<file path="config.mk">
export PLATFORM = ihp-sg13g2
export DESIGN_NAME = ahb_mem_slave_glue
export DESIGN_NICKNAME = d
export VERILOG_FILES = /design/src/rtl/ahb_mem_slave_glue.sv
export SDC_FILE = /design/constraint.sdc
export NUM_CORES = 1
export LEC_CHECK = 0
export BUFFER_PORTS_ARGS = -buffer_cell sg13g2_buf_2
export CORE_ASPECT_RATIO = 0.75
export CORE_UTILIZATION = 41
export DETAILED_ROUTE_END_ITERATION = 6
export PLACE_DENSITY_LB_ADDON = 0.12
export SLEW_MARGIN = 20
export SYNTH_ARGS = -nofsm -noshare
export SYNTH_HDL_FRONTEND = slang
export SYNTH_SLANG_ARGS = --single-unit
</file>
<file path="constraint.sdc">
create_clock -name hclk -period 1.8 [get_ports hclk]
set_input_delay 0.36 -clock hclk [delete_from_list [all_inputs] [get_ports hclk]]
set_output_delay 0.36 -clock hclk [all_outputs]
set_load 0.02 [all_outputs]
</file>
<file path="src/rtl/ahb_mem_slave_glue.sv">
// AHB-Lite slave front end for the on-chip ROM/RAM macros: registered address
// phase, per-region wait states, byte strobes, two-cycle ERROR and RAW stall.
module ahb_mem_slave_glue #(
    parameter int              ADDR_W   = 32,
    parameter int              DATA_W   = 32,
    parameter logic [ADDR_W-1:0] ROM_BASE = 32'hA000_0000,
    parameter logic [ADDR_W-1:0] ROM_MASK = 32'hFF00_0000,
    parameter logic [ADDR_W-1:0] RAM_BASE = 32'h2000_0000,
    parameter logic [ADDR_W-1:0] RAM_MASK = 32'hFF00_0000,
    parameter int              ROM_WAIT = 1,
    parameter int              RAM_WAIT = 0
) (
    input  logic                hclk,
    input  logic                hreset,
    input  logic                hsel,
    input  logic [ADDR_W-1:0]   haddr,
    input  logic [1:0]          htrans,
    input  logic                hwrite,
    input  logic [2:0]          hsize,
    input  logic [3:0]          hprot,
    input  logic [DATA_W-1:0]   hwdata,
    input  logic                hready,
    output logic                hreadyout,
    output logic                hresp,
    output logic [DATA_W-1:0]   hrdata,
    output logic                rom_rd_en,
    output logic [ADDR_W-1:0]   rom_addr,
    input  logic [DATA_W-1:0]   rom_rdata,
    output logic                ram_rd_en,
    output logic [ADDR_W-1:0]   ram_raddr,
    input  logic [DATA_W-1:0]   ram_rdata,
    output logic                ram_wr_en,
    output logic [ADDR_W-1:0]   ram_waddr,
    output logic [DATA_W-1:0]   ram_wdata,
    output logic [DATA_W/8-1:0] ram_wstrb
);
    localparam int         STRB_W   = DATA_W / 8;
    localparam int         LSB      = $clog2(STRB_W);
    localparam logic [2:0] MAX_SIZE = 3'(LSB);
    localparam logic       HAZ_EN   = (RAM_WAIT == 0);

    localparam logic [2:0] S_IDLE = 3'd0;
    localparam logic [2:0] S_DATA = 3'd1;
    localparam logic [2:0] S_ERR1 = 3'd2;
    localparam logic [2:0] S_ERR2 = 3'd3;
    localparam logic [2:0] S_HAZ  = 3'd4;

    logic [2:0]        state;
    logic [2:0]        cnt;
    logic              first;
    logic              d_rom;
    logic              d_write;
    logic [ADDR_W-1:0] d_addr;
    logic [STRB_W-1:0] d_strb;

    logic              rom_hit, ram_hit, size_bad, misalign, illegal;
    logic              accept, acc_ok, acc_err, wr_fire, haz;
    logic [ADDR_W-1:0] align_mask;
    logic [STRB_W-1:0] strb;
    logic [2:0]        wload;
    logic              unused_ok;

    assign unused_ok = &{1'b0, hprot, htrans[0]};

    assign rom_hit    = (haddr & ROM_MASK) == ROM_BASE;
    assign ram_hit    = (haddr & RAM_MASK) == RAM_BASE;
    assign size_bad   = hsize > MAX_SIZE;
    assign align_mask = ~({ADDR_W{1'b1}} << hsize);
    assign misalign   = |(haddr & align_mask);
    assign illegal    = !(rom_hit || ram_hit) || (rom_hit && hwrite) || size_bad || misalign;

    assign accept  = hsel && hready && htrans[1] && hreadyout;
    assign wr_fire = (state == S_DATA) && d_write && first;

    // A same-word RAM read arriving while the write lands would see stale data;
    // refuse it and stall one cycle so the master re-presents it after the write.
    assign haz = HAZ_EN && wr_fire && accept && !hwrite && !illegal && !rom_hit &&
                 (haddr[ADDR_W-1:LSB] == d_addr[ADDR_W-1:LSB]);

    assign acc_ok  = accept && !illegal && !haz;
    assign acc_err = accept && illegal;
    assign wload   = rom_hit ? 3'(ROM_WAIT) : 3'(RAM_WAIT);

    always_comb begin
        strb = '0;
        for (int i = 0; i < STRB_W; i++)
            if (i >= int'(haddr[LSB-1:0]) && i < int'(haddr[LSB-1:0]) + (1 << hsize))
                strb[i] = 1'b1;
    end

    assign rom_rd_en = acc_ok && !hwrite && rom_hit;
    assign ram_rd_en = acc_ok && !hwrite && !rom_hit;
    assign rom_addr  = haddr;
    assign ram_raddr = haddr;

    assign ram_wr_en = wr_fire;
    assign ram_waddr = d_addr;
    assign ram_wdata = wr_fire ? hwdata : '0;
    assign ram_wstrb = wr_fire ? d_strb : '0;

    assign hrdata = (state == S_DATA && !d_write) ? (d_rom ? rom_rdata : ram_rdata) : '0;
    assign hresp  = (state == S_ERR1) || (state == S_ERR2);

    always_comb begin
        case (state)
            S_DATA:        hreadyout = (cnt == 3'd0);
            S_ERR1, S_HAZ: hreadyout = 1'b0;
            default:       hreadyout = 1'b1;
        endcase
    end

    always_ff @(posedge hclk or posedge hreset) begin
        if (hreset) begin
            state   <= S_IDLE;
            cnt     <= 3'd0;
            first   <= 1'b0;
            d_rom   <= 1'b0;
            d_write <= 1'b0;
            d_addr  <= '0;
            d_strb  <= '0;
        end else begin
            first <= 1'b0;
            case (state)
                S_DATA: begin
                    if (cnt != 3'd0)  cnt   <= 3'(cnt - 3'd1);
                    else if (haz)     state <= S_HAZ;
                    else if (acc_err) state <= S_ERR1;
                    else if (acc_ok)  state <= S_DATA;
                    else              state <= S_IDLE;
                end
                S_ERR1: state <= S_ERR2;
                S_HAZ:  state <= S_IDLE;
                default: begin
                    if (acc_err)     state <= S_ERR1;
                    else if (acc_ok) state <= S_DATA;
                    else             state <= S_IDLE;
                end
            endcase
            // acc_ok only occurs when hreadyout=1, so it never races the decrement.
            if (acc_ok) begin
                d_addr  <= haddr;
                d_strb  <= strb;
                d_rom   <= rom_hit;
                d_write <= hwrite;
                cnt     <= wload;
                first   <= 1'b1;
            end
        end
    end
endmodule

</file>
==> metrics, run 1 <==
Crit. End Element output pin; unrepaired setup endpoints after global routing true; dominant synthesized flop cell dfrbpq_1; status finished clean; Final Hold Vio Count 0; hold_buf cts 0; vias per inst 5.10; crit path time final 1.74 ns; Critical path buffers and inverters 3; synth cell count leaders 79 x buf_1, 70 x and2_1, 45 x dfrbpq_1, 43 x nor2_1, 38 x a21oi_1; share of cells above drive strength 1 0.511; non-filler cells, final 693; Die ar. 0.0237 mm²; Post-DRT Antenna Nets 0; Area growth, synth to finish 49.0%; Yosys top cell by area dfrbpq_1; Switching Fraction 0.262; Syn Inst Count 407; clock power share 0.156; Cell variety after synth 26; max incr delay on CP 0.17 ns; first-pass GRT wire length 26700 µm; Placer Congestion 0.581; Fmax achieved 576 MHz; net switching power 686 µW; Worst Setup Start Kind input port; clock sinks 45; WL final 19000 µm; later-pin clock latency in the skew report 0.23 ns; CP Data Required Time 1.44 ns; post-synth top area share 0.383; number of synthesized register bits 45; HPWL after detailed placement 16500 µm; WS Path Type in2out; period utilization 0.965; root buf cell buf_4; GR Util All Layers 0.0997; placed cell count 673; io pins 311; chip height 138 µm; largest net degree at the start of global routing 9; vias in the first global route 3652; syn avg cell area 14.2 µm²; final-report setup violation count 0; Buffers on Ports 305; register area share after synthesis 0.383; layout net count 834; Initial Util 0.430; CTS tree done; final core occ 0.641; pins over their fanout limit 0; worst endpoint data arrival time 1.38 ns; Cell Int Power 1.93 mW; drc violations 0; Post-Syn Area 0.00576 mm²; Peak VDD IR 4.02 mV; synthesized net count 549; Yosys warnings 1; Worst Max-Slew Pin Slew 0.225 ns; Starting DRT DRC Count 221; ANT cells 0; Hold Crit Class reg2reg; CTS H-tree lvls 3; DR vias 3532; clock slew at reported path FFs 0.04 ns; GRT Residual Overflow 0; DRT Pass-1 Iters 5; Flop pwr share 0.548; Die Wd 172 µm; Max Buffers Root-to-Sink 2; CP Cell Sequence buf_2 -> xor2_1 -> nor4_2 -> nand4_1 -> buf_1 -> nor3_2 -> nor2b_2 -> nor2b_1 -> buf_2; Site Rows 26; worst setup margin 0.0628 ns; pre-CTS setup slack -0.00933 ns; WL/cell 27.4 µm; TAP cells 0; Pins Over Slew Limit 0; Crit Path Max Fanout 4; ranking of synthesized cells by area dfrbpq_1 38%, and2_1 11%, buf_1 10%; combinational share of power 0.296; cts bufs inserted 9; Filler Cell Count 728; Power Dens Cells 305 mW/mm²; CP most frequent cell buf_2; most numerous cell in the Yosys netlist buf_1; number of antenna violations at the first check in global routing 0; total core area 0.0134 mm²; Slew headroom 0.910; Clock Skews 0.00543 ns; Crit path max-delay family simple AND/OR/NAND/NOR gates; Pleak 359 nW; Max Cap Viol 0; CP max-delay cell nand4_1
power groups by stage:
stage                     Combinational, mW  Clock (mW)  Sequential [mW]
final                                 0.774       0.407             1.43
after detailed placement              0.739           0             1.44
after CTS                             0.743       0.415             1.42
after floorplan                       0.401           0             1.44
after global placement                0.720           0             1.44
after global routing                  0.829       0.453             1.44
cell families after synthesis:
logic type	share of synthesized area
AO/OA/AOI/OAI	0.0819
multiplexers	0.0913
XOR/XNOR	0.0756
AND/OR/NAND/NOR	0.251
flip-flops	0.383
buffers and inverters	0.118
path summary, 6_finish.rpt:
path | from | end | cells after the start | slack [ns]
worst max-delay path | haddr[28] | ram_rd_en | 9 | 0.06
worst max register to register | ram_waddr[31] | ram_waddr[18] | 12 | 0.11
worst min-delay path | ram_waddr[28] | ram_waddr[28] | 1 | 0.29
max in group asynchronous | hreset | ram_waddr[20] | 4 | 0.91
worst min register to register | ram_waddr[28] | ram_waddr[28] | 1 | 0.29
min in group asynchronous | hreset | d_write | 2 | 0.48
through the flow:
step                      setup TNS [ns]  area [µm²]  power, mW  hold slack (ns)
final                                  0        8580       2.61            0.295
after global routing             -0.0313        8580       2.72            0.307
after detailed placement        -0.00933        8230       2.18            0.291
after CTS                              0        8410       2.58            0.305
after global placement                 0        8230       2.16            0.287
after floorplan                        0        5760       1.84            0.285
routing by layer:
metal,vias to the layer above,wire (µm),GRT usage
Metal2,1596,10300,0.247
Metal1,1876,-,-
Metal3,60,8410,0.160
Metal4,0,247,0
Metal5,-,0,0
cells in the final DEF, fill, tap and decap left out, types with 9 or more instances in the layout:
| master | instances |
|---|---|
| buf_2 | 314 |
| and2_1 | 70 |
| nor2_1 | 42 |
| a21oi_1 | 38 |
| dfrbpq_1 | 37 |
| buf_1 | 37 |
| mux2_1 | 29 |
| xor2_1 | 26 |
| buf_4 | 13 |
| inv_1 | 9 |
sequential cells by signal (all words and copies together) (netlist names):
register   flops
state          3
d_strb         4
first          1
d_write        1
cnt            3
ram_waddr     32
d_rom          1
timing repair:
item                                   in CTS  in global routing
gates resized for setup                     1                 30
pin swaps                                   1                  9
setup buffers                               4                  4
endpoints found under the hold margin       0                  0
setup endpoints to repair                  16                 85
cell type report:
| type | instances | area, µm² | share of cell area |
|---|---|---|---|
| Clock inverter | 3 | 16.3 | 0.00190 |
| Multi-Input combinational cell | 272 | 2950 | 0.344 |
| Sequential cell | 45 | 2220 | 0.259 |
| Clock buffer | 9 | 131 | 0.0152 |
| Inverter | 7 | 39.9 | 0.00465 |
| Timing Repair Buffer | 357 | 3220 | 0.375 |
(Power assumes the default switching activity.)
==> run 2: changes to the inputs <==
Settings changed: ABC_CLOCK_PERIOD_IN_PS from default to 1800, REMOVE_ABC_BUFFERS from default to 1, SKIP_LAST_GASP from default to 1.
==> metrics, run 2 (synthesis gave the netlist of run 1 again) <==
clock power share 0.156; WL final 18100 µm; final-report setup violation count 0; clock sinks 45; Hold Crit Class reg2reg; Max Cap Viol 0; Die ar. 0.0237 mm²; Critical path buffers and inverters 1; Clock Skews 0.00570 ns; min-delay src ram_waddr[25]; RR Startpoint state[1]; vias per inst 4.96; CP Data Required Time 1.44 ns; layout net count 829; pins over their fanout limit 0; drc violations 0; largest net degree at the start of global routing 9; Cell Int Power 1.92 mW; crit path time final 1.74 ns; Stages on worst setup path 7; Worst R2R Setup Slack 0.20 ns; Die Wd 172 µm; Filler Cell Count 704; max incr delay on CP 0.22 ns; Worst Setup Start Kind flip-flop; period utilization 0.967; Peak VDD IR 3.96 mV; Final Hold Vio Count 0; combinational share of power 0.293; Switching Fraction 0.258; Power Dens Cells 303 mW/mm²; chip height 138 µm; Crit. End Element output pin; Initial Util 0.430; non-filler cells, final 688; Site Rows 26; Reg2Reg Capture Point ram_waddr[11]; Max Buffers Root-to-Sink 2; io pins 311; Crit Path Max Fanout 5; Sum Neg Setup Slack 0 ns; Hold Path Depth 1; vias in the first global route 3616; number of antenna violations at the first check in global routing 0; cts bufs inserted 9; Pins Over Slew Limit 0; Flop pwr share 0.552; CP Cell Sequence nor3_2 -> nor3_1 -> nor4_2 -> nand4_1 -> nor2_1 -> nor2b_1 -> buf_2; CTS tree done; ANT cells 0; Pleak 369 nW; worst endpoint data arrival time 1.38 ns; WL/cell 26.4 µm; R2R depth 9; later-pin clock latency in the skew report 0.23 ns; total core area 0.0134 mm²; Fmax achieved 575 MHz; TAP cells 0; max reg flops 32; CTS H-tree lvls 3; status finished clean; share of cells above drive strength 1 0.485; Starting DRT DRC Count 180; clock slew at reported path FFs 0.04 ns; DRT Pass-1 Iters 4; Worst Setup SP cnt[0]; unrepaired setup endpoints after global routing true; first-pass GRT wire length 25900 µm; CP Capture Point ram_rd_en; most common cell after layout, fill and taps aside buf_2; Buffers on Ports 305; DR vias 3410; Placer Congestion 0.598; GRT Residual Overflow 0; WS Path Type reg2out; CP max-delay cell dfrbpq_1; net switching power 667 µW; GR Util All Layers 0.0972; Post-DRT Antenna Nets 0; Slew headroom 0.910; Area growth, synth to finish 47.9%; placed cell count 673; root buf cell buf_4; leading cell types in the layout, fill and taps excluded 307 x buf_2, 70 x and2_1, 45 x dfrbpq_1; Crit path max-delay family simple AND/OR/NAND/NOR gates; Worst Max-Slew Pin Slew 0.227 ns; HPWL after detailed placement 16000 µm
==> run 2: final cells by class <==
| cell class | count | area, µm² | share of cell area |
|---|---|---|---|
| clock inverters | 3 | 16.3 | 0.00192 |
| flip-flops and latches | 45 | 2200 | 0.259 |
| inverters | 7 | 38.1 | 0.00447 |
| multi-input cells | 272 | 2920 | 0.343 |
| clock buffers | 9 | 131 | 0.0153 |
| repair buffers | 352 | 3210 | 0.377 |
==> run 2: metal layers <==
metal   global-route usage  part of all wire  wire length, µm
Metal3               0.153              0.44             7900
Metal2               0.244              0.55            10000
Metal4                   0             0.013              230
Metal5                   0                 0                0
==> run 2: power by group through the flow <==
stage	registers [mW]	logic [mW]	clock network [mW]
6_report	1.42	0.756	0.402
3_3_place_gp	1.44	0.728	0
3_5_place_dp	1.44	0.741	0
4_1_cts	1.42	0.745	0.418
5_1_grt	1.43	0.815	0.456
2_1_floorplan	1.44	0.314	0
==> run 2: per-stage QoR <==
stage	total power, mW	area, µm²	hold WS [ns]	util	setup slack, ns
2_1_floorplan	1.75	5120	0.287	-	-0.997
3_3_place_gp	2.17	8310	0.286	0.620	0.00491
3_5_place_dp	2.18	8310	0.292	0.620	-0.00357
4_1_cts	2.58	8470	0.305	0.632	0.0122
5_1_grt	2.70	8520	0.320	0.636	-0.0520
6_report	2.58	8520	0.303	0.636	0.0602
==> run 2: what timing repair did <==
item,4_1_cts,5_1_grt
endpoints found under the setup margin,24,51
resized for setup,2,6
hold buffers,0,0
pin swaps,2,5
setup buffers,0,3
==> run 2: how the worst min path moves through the flow <==
stage | to
floorplan | cnt[2]
global placement | ram_waddr[24]
detailed placement | ram_waddr[30]
CTS | ram_waddr[30]
global route | ram_waddr[26]
finish | ram_waddr[25]
==> run 3: changes to the inputs <==
==> constraint.sdc (replaced) <==
create_clock -name hclk -period 1.8 [get_ports hclk]
set_input_delay 0.54 -clock hclk [delete_from_list [all_inputs] [get_ports hclk]]
set_output_delay 0.54 -clock hclk [all_outputs]
set_load 0.02 [all_outputs]
==> metrics, run 3 (synthesis gave the netlist of run 1 again) <==
ANT cells 0; failing checks negative setup slack; first-pass GRT wire length 27900 µm; final core occ 0.748; Buffers on Ports 305; Filler Cell Count 604; most common cell after layout, fill and taps aside buf_2; Flop pwr share 0.466; max reg flops 32; Worst Setup SP haddr[31]; Initial Util 0.430; cts bufs inserted 9; Slew headroom 0.912; leading cell types in the layout, fill and taps excluded 278 x buf_2, 69 x and2_1, 66 x buf_1; CTS H-tree lvls 3; Crit Path Max Fanout 2; WL final 20200 µm; io pins 311; clock slew at reported path FFs 0.05 ns; Reg2Reg Capture Point ram_waddr[10]; chip height 138 µm; DRT Pass-1 Iters 5; CP Data Required Time 1.26 ns; Cell Int Power 2.28 mW; WS Path Type in2out; hold_buf cts 0; TAP cells 0; vias in the first global route 3787; crit path time final 2.03 ns; R2R depth 9; Sum Neg Setup Slack -2.39 ns; Hold Crit Class reg2reg; GR Util All Layers 0.104; combinational share of power 0.400; Worst R2R Setup Slack 0.16 ns; DR vias 3734; pins over their fanout limit 0; final-report setup violation count 31; Max Cap Viol 0; largest net degree at the start of global routing 9; worst endpoint data arrival time 1.49 ns; later-pin clock latency in the skew report 0.23 ns; period utilization 1.13; Worst Setup Start Kind input port; Post-DRT Antenna Nets 0; clock power share 0.134; HPWL after detailed placement 16700 µm; Pins Over Slew Limit 0; drc violations 0; GRT Residual Overflow 0; CTS tree done; min-delay src ram_waddr[28]; Die Wd 172 µm; unrepaired setup endpoints after global routing true; Clock Skews 0.00679 ns; WL/cell 27.3 µm; Area growth, synth to finish 73.9%; Site Rows 26; total core area 0.0134 mm²; Worst Max-Slew Pin Slew 0.220 ns; worst setup margin -0.228 ns; Crit. End Element output pin; CP Capture Point ram_rd_en; root buf cell buf_4; Switching Fraction 0.256; Peak VDD IR 4.78 mV; Die ar. 0.0237 mm²; Final Hold Vio Count 0; number of antenna violations at the first check in global routing 0; Pleak 317 nW; vias per inst 5.03; Power Dens Cells 306 mW/mm²; RR Startpoint ram_waddr[31]; net switching power 783 µW; Max Buffers Root-to-Sink 2; Placer Congestion 0.596; Fmax achieved 493 MHz; clock sinks 45; Starting DRT DRC Count 173; share of cells above drive strength 1 0.536; layout net count 883; status finished, violations left
-- run 3: cell types whose count changed in the layout (fill, tap and decap cells not counted), moves of 4 or more --
cell / change
buf_8: +52
nor2_1: -31
nor2_2: +31
buf_2: -29
buf_1: +28
buf_16: +4
nor4_1: -4
nor4_2: +4
-- run 3: how the worst min path moves through the flow --
stage               endpoint  slack, ns  cells past startpoint
3_3_place_gp   ram_waddr[27]       0.29                      1
2_1_floorplan         cnt[2]       0.29                      2
3_5_place_dp   ram_waddr[27]       0.29                      1
5_1_grt        ram_waddr[24]       0.31                      1
4_1_cts        ram_waddr[27]       0.30                      1
6_report       ram_waddr[28]       0.30                      1
-- run 3: cell type report --
cell class                      count  area [µm²]  share of cell area
Timing Repair Buffer              406        4550               0.454
Multi-Input combinational cell    272        3080               0.307
Sequential cell                    45        2210               0.220
Clock buffer                        9         131              0.0130
Inverter                            7        38.1             0.00380
Clock inverter                      3        16.3             0.00163
-- run 3: through the flow --
| step | instances | power [mW] | setup slack (ns) | area, µm² | hold WS, ns |
|---|---|---|---|---|---|
| global placement | 706 | 2.19 | -0.352 | 8560 | 0.286 |
| finish | 742 | 3.06 | -0.228 | 10000 | 0.303 |
| detailed placement | 706 | 2.20 | -0.326 | 8560 | 0.287 |
| floorplan | 324 | 1.75 | -0.997 | 5120 | 0.287 |
| CTS | 733 | 2.65 | -0.236 | 8990 | 0.300 |
| global route | 742 | 3.19 | -0.335 | 10000 | 0.315 |
-- run 3: critical path, stage by stage --
cell,delay (ns)
buf_8,0.06
xor2_1,0.11
nor4_2,0.16
nand4_1,0.21
nor3_2,0.12
nor2b_2,0.14
nor2b_1,0.04
buf_2,0.10
-- run 3: timing repair --
action,4_1_cts,5_1_grt
endpoints found under the setup margin,95,114
setup buffers,15,18
pin swaps,7,45
gates resized for setup,25,104
-- run 3: routing by layer --
layer	routed length [µm]	part of all wire	track usage	vias up
Metal1	-	-	-	1977
Metal3	8270	0.41	0.158	79
Metal2	11500	0.57	0.268	1676
Metal4	468	0.023	0	2
Metal5	18	0.00089	0	-
-- run 3: power by group through the flow --
stage | logic [mW] | clock network [mW] | registers, mW
3_3_place_gp | 0.747 | 0 | 1.44
4_1_cts | 0.801 | 0.422 | 1.42
5_1_grt | 1.30 | 0.460 | 1.43
3_5_place_dp | 0.762 | 0 | 1.44
6_report | 1.22 | 0.411 | 1.43
2_1_floorplan | 0.314 | 0 | 1.44
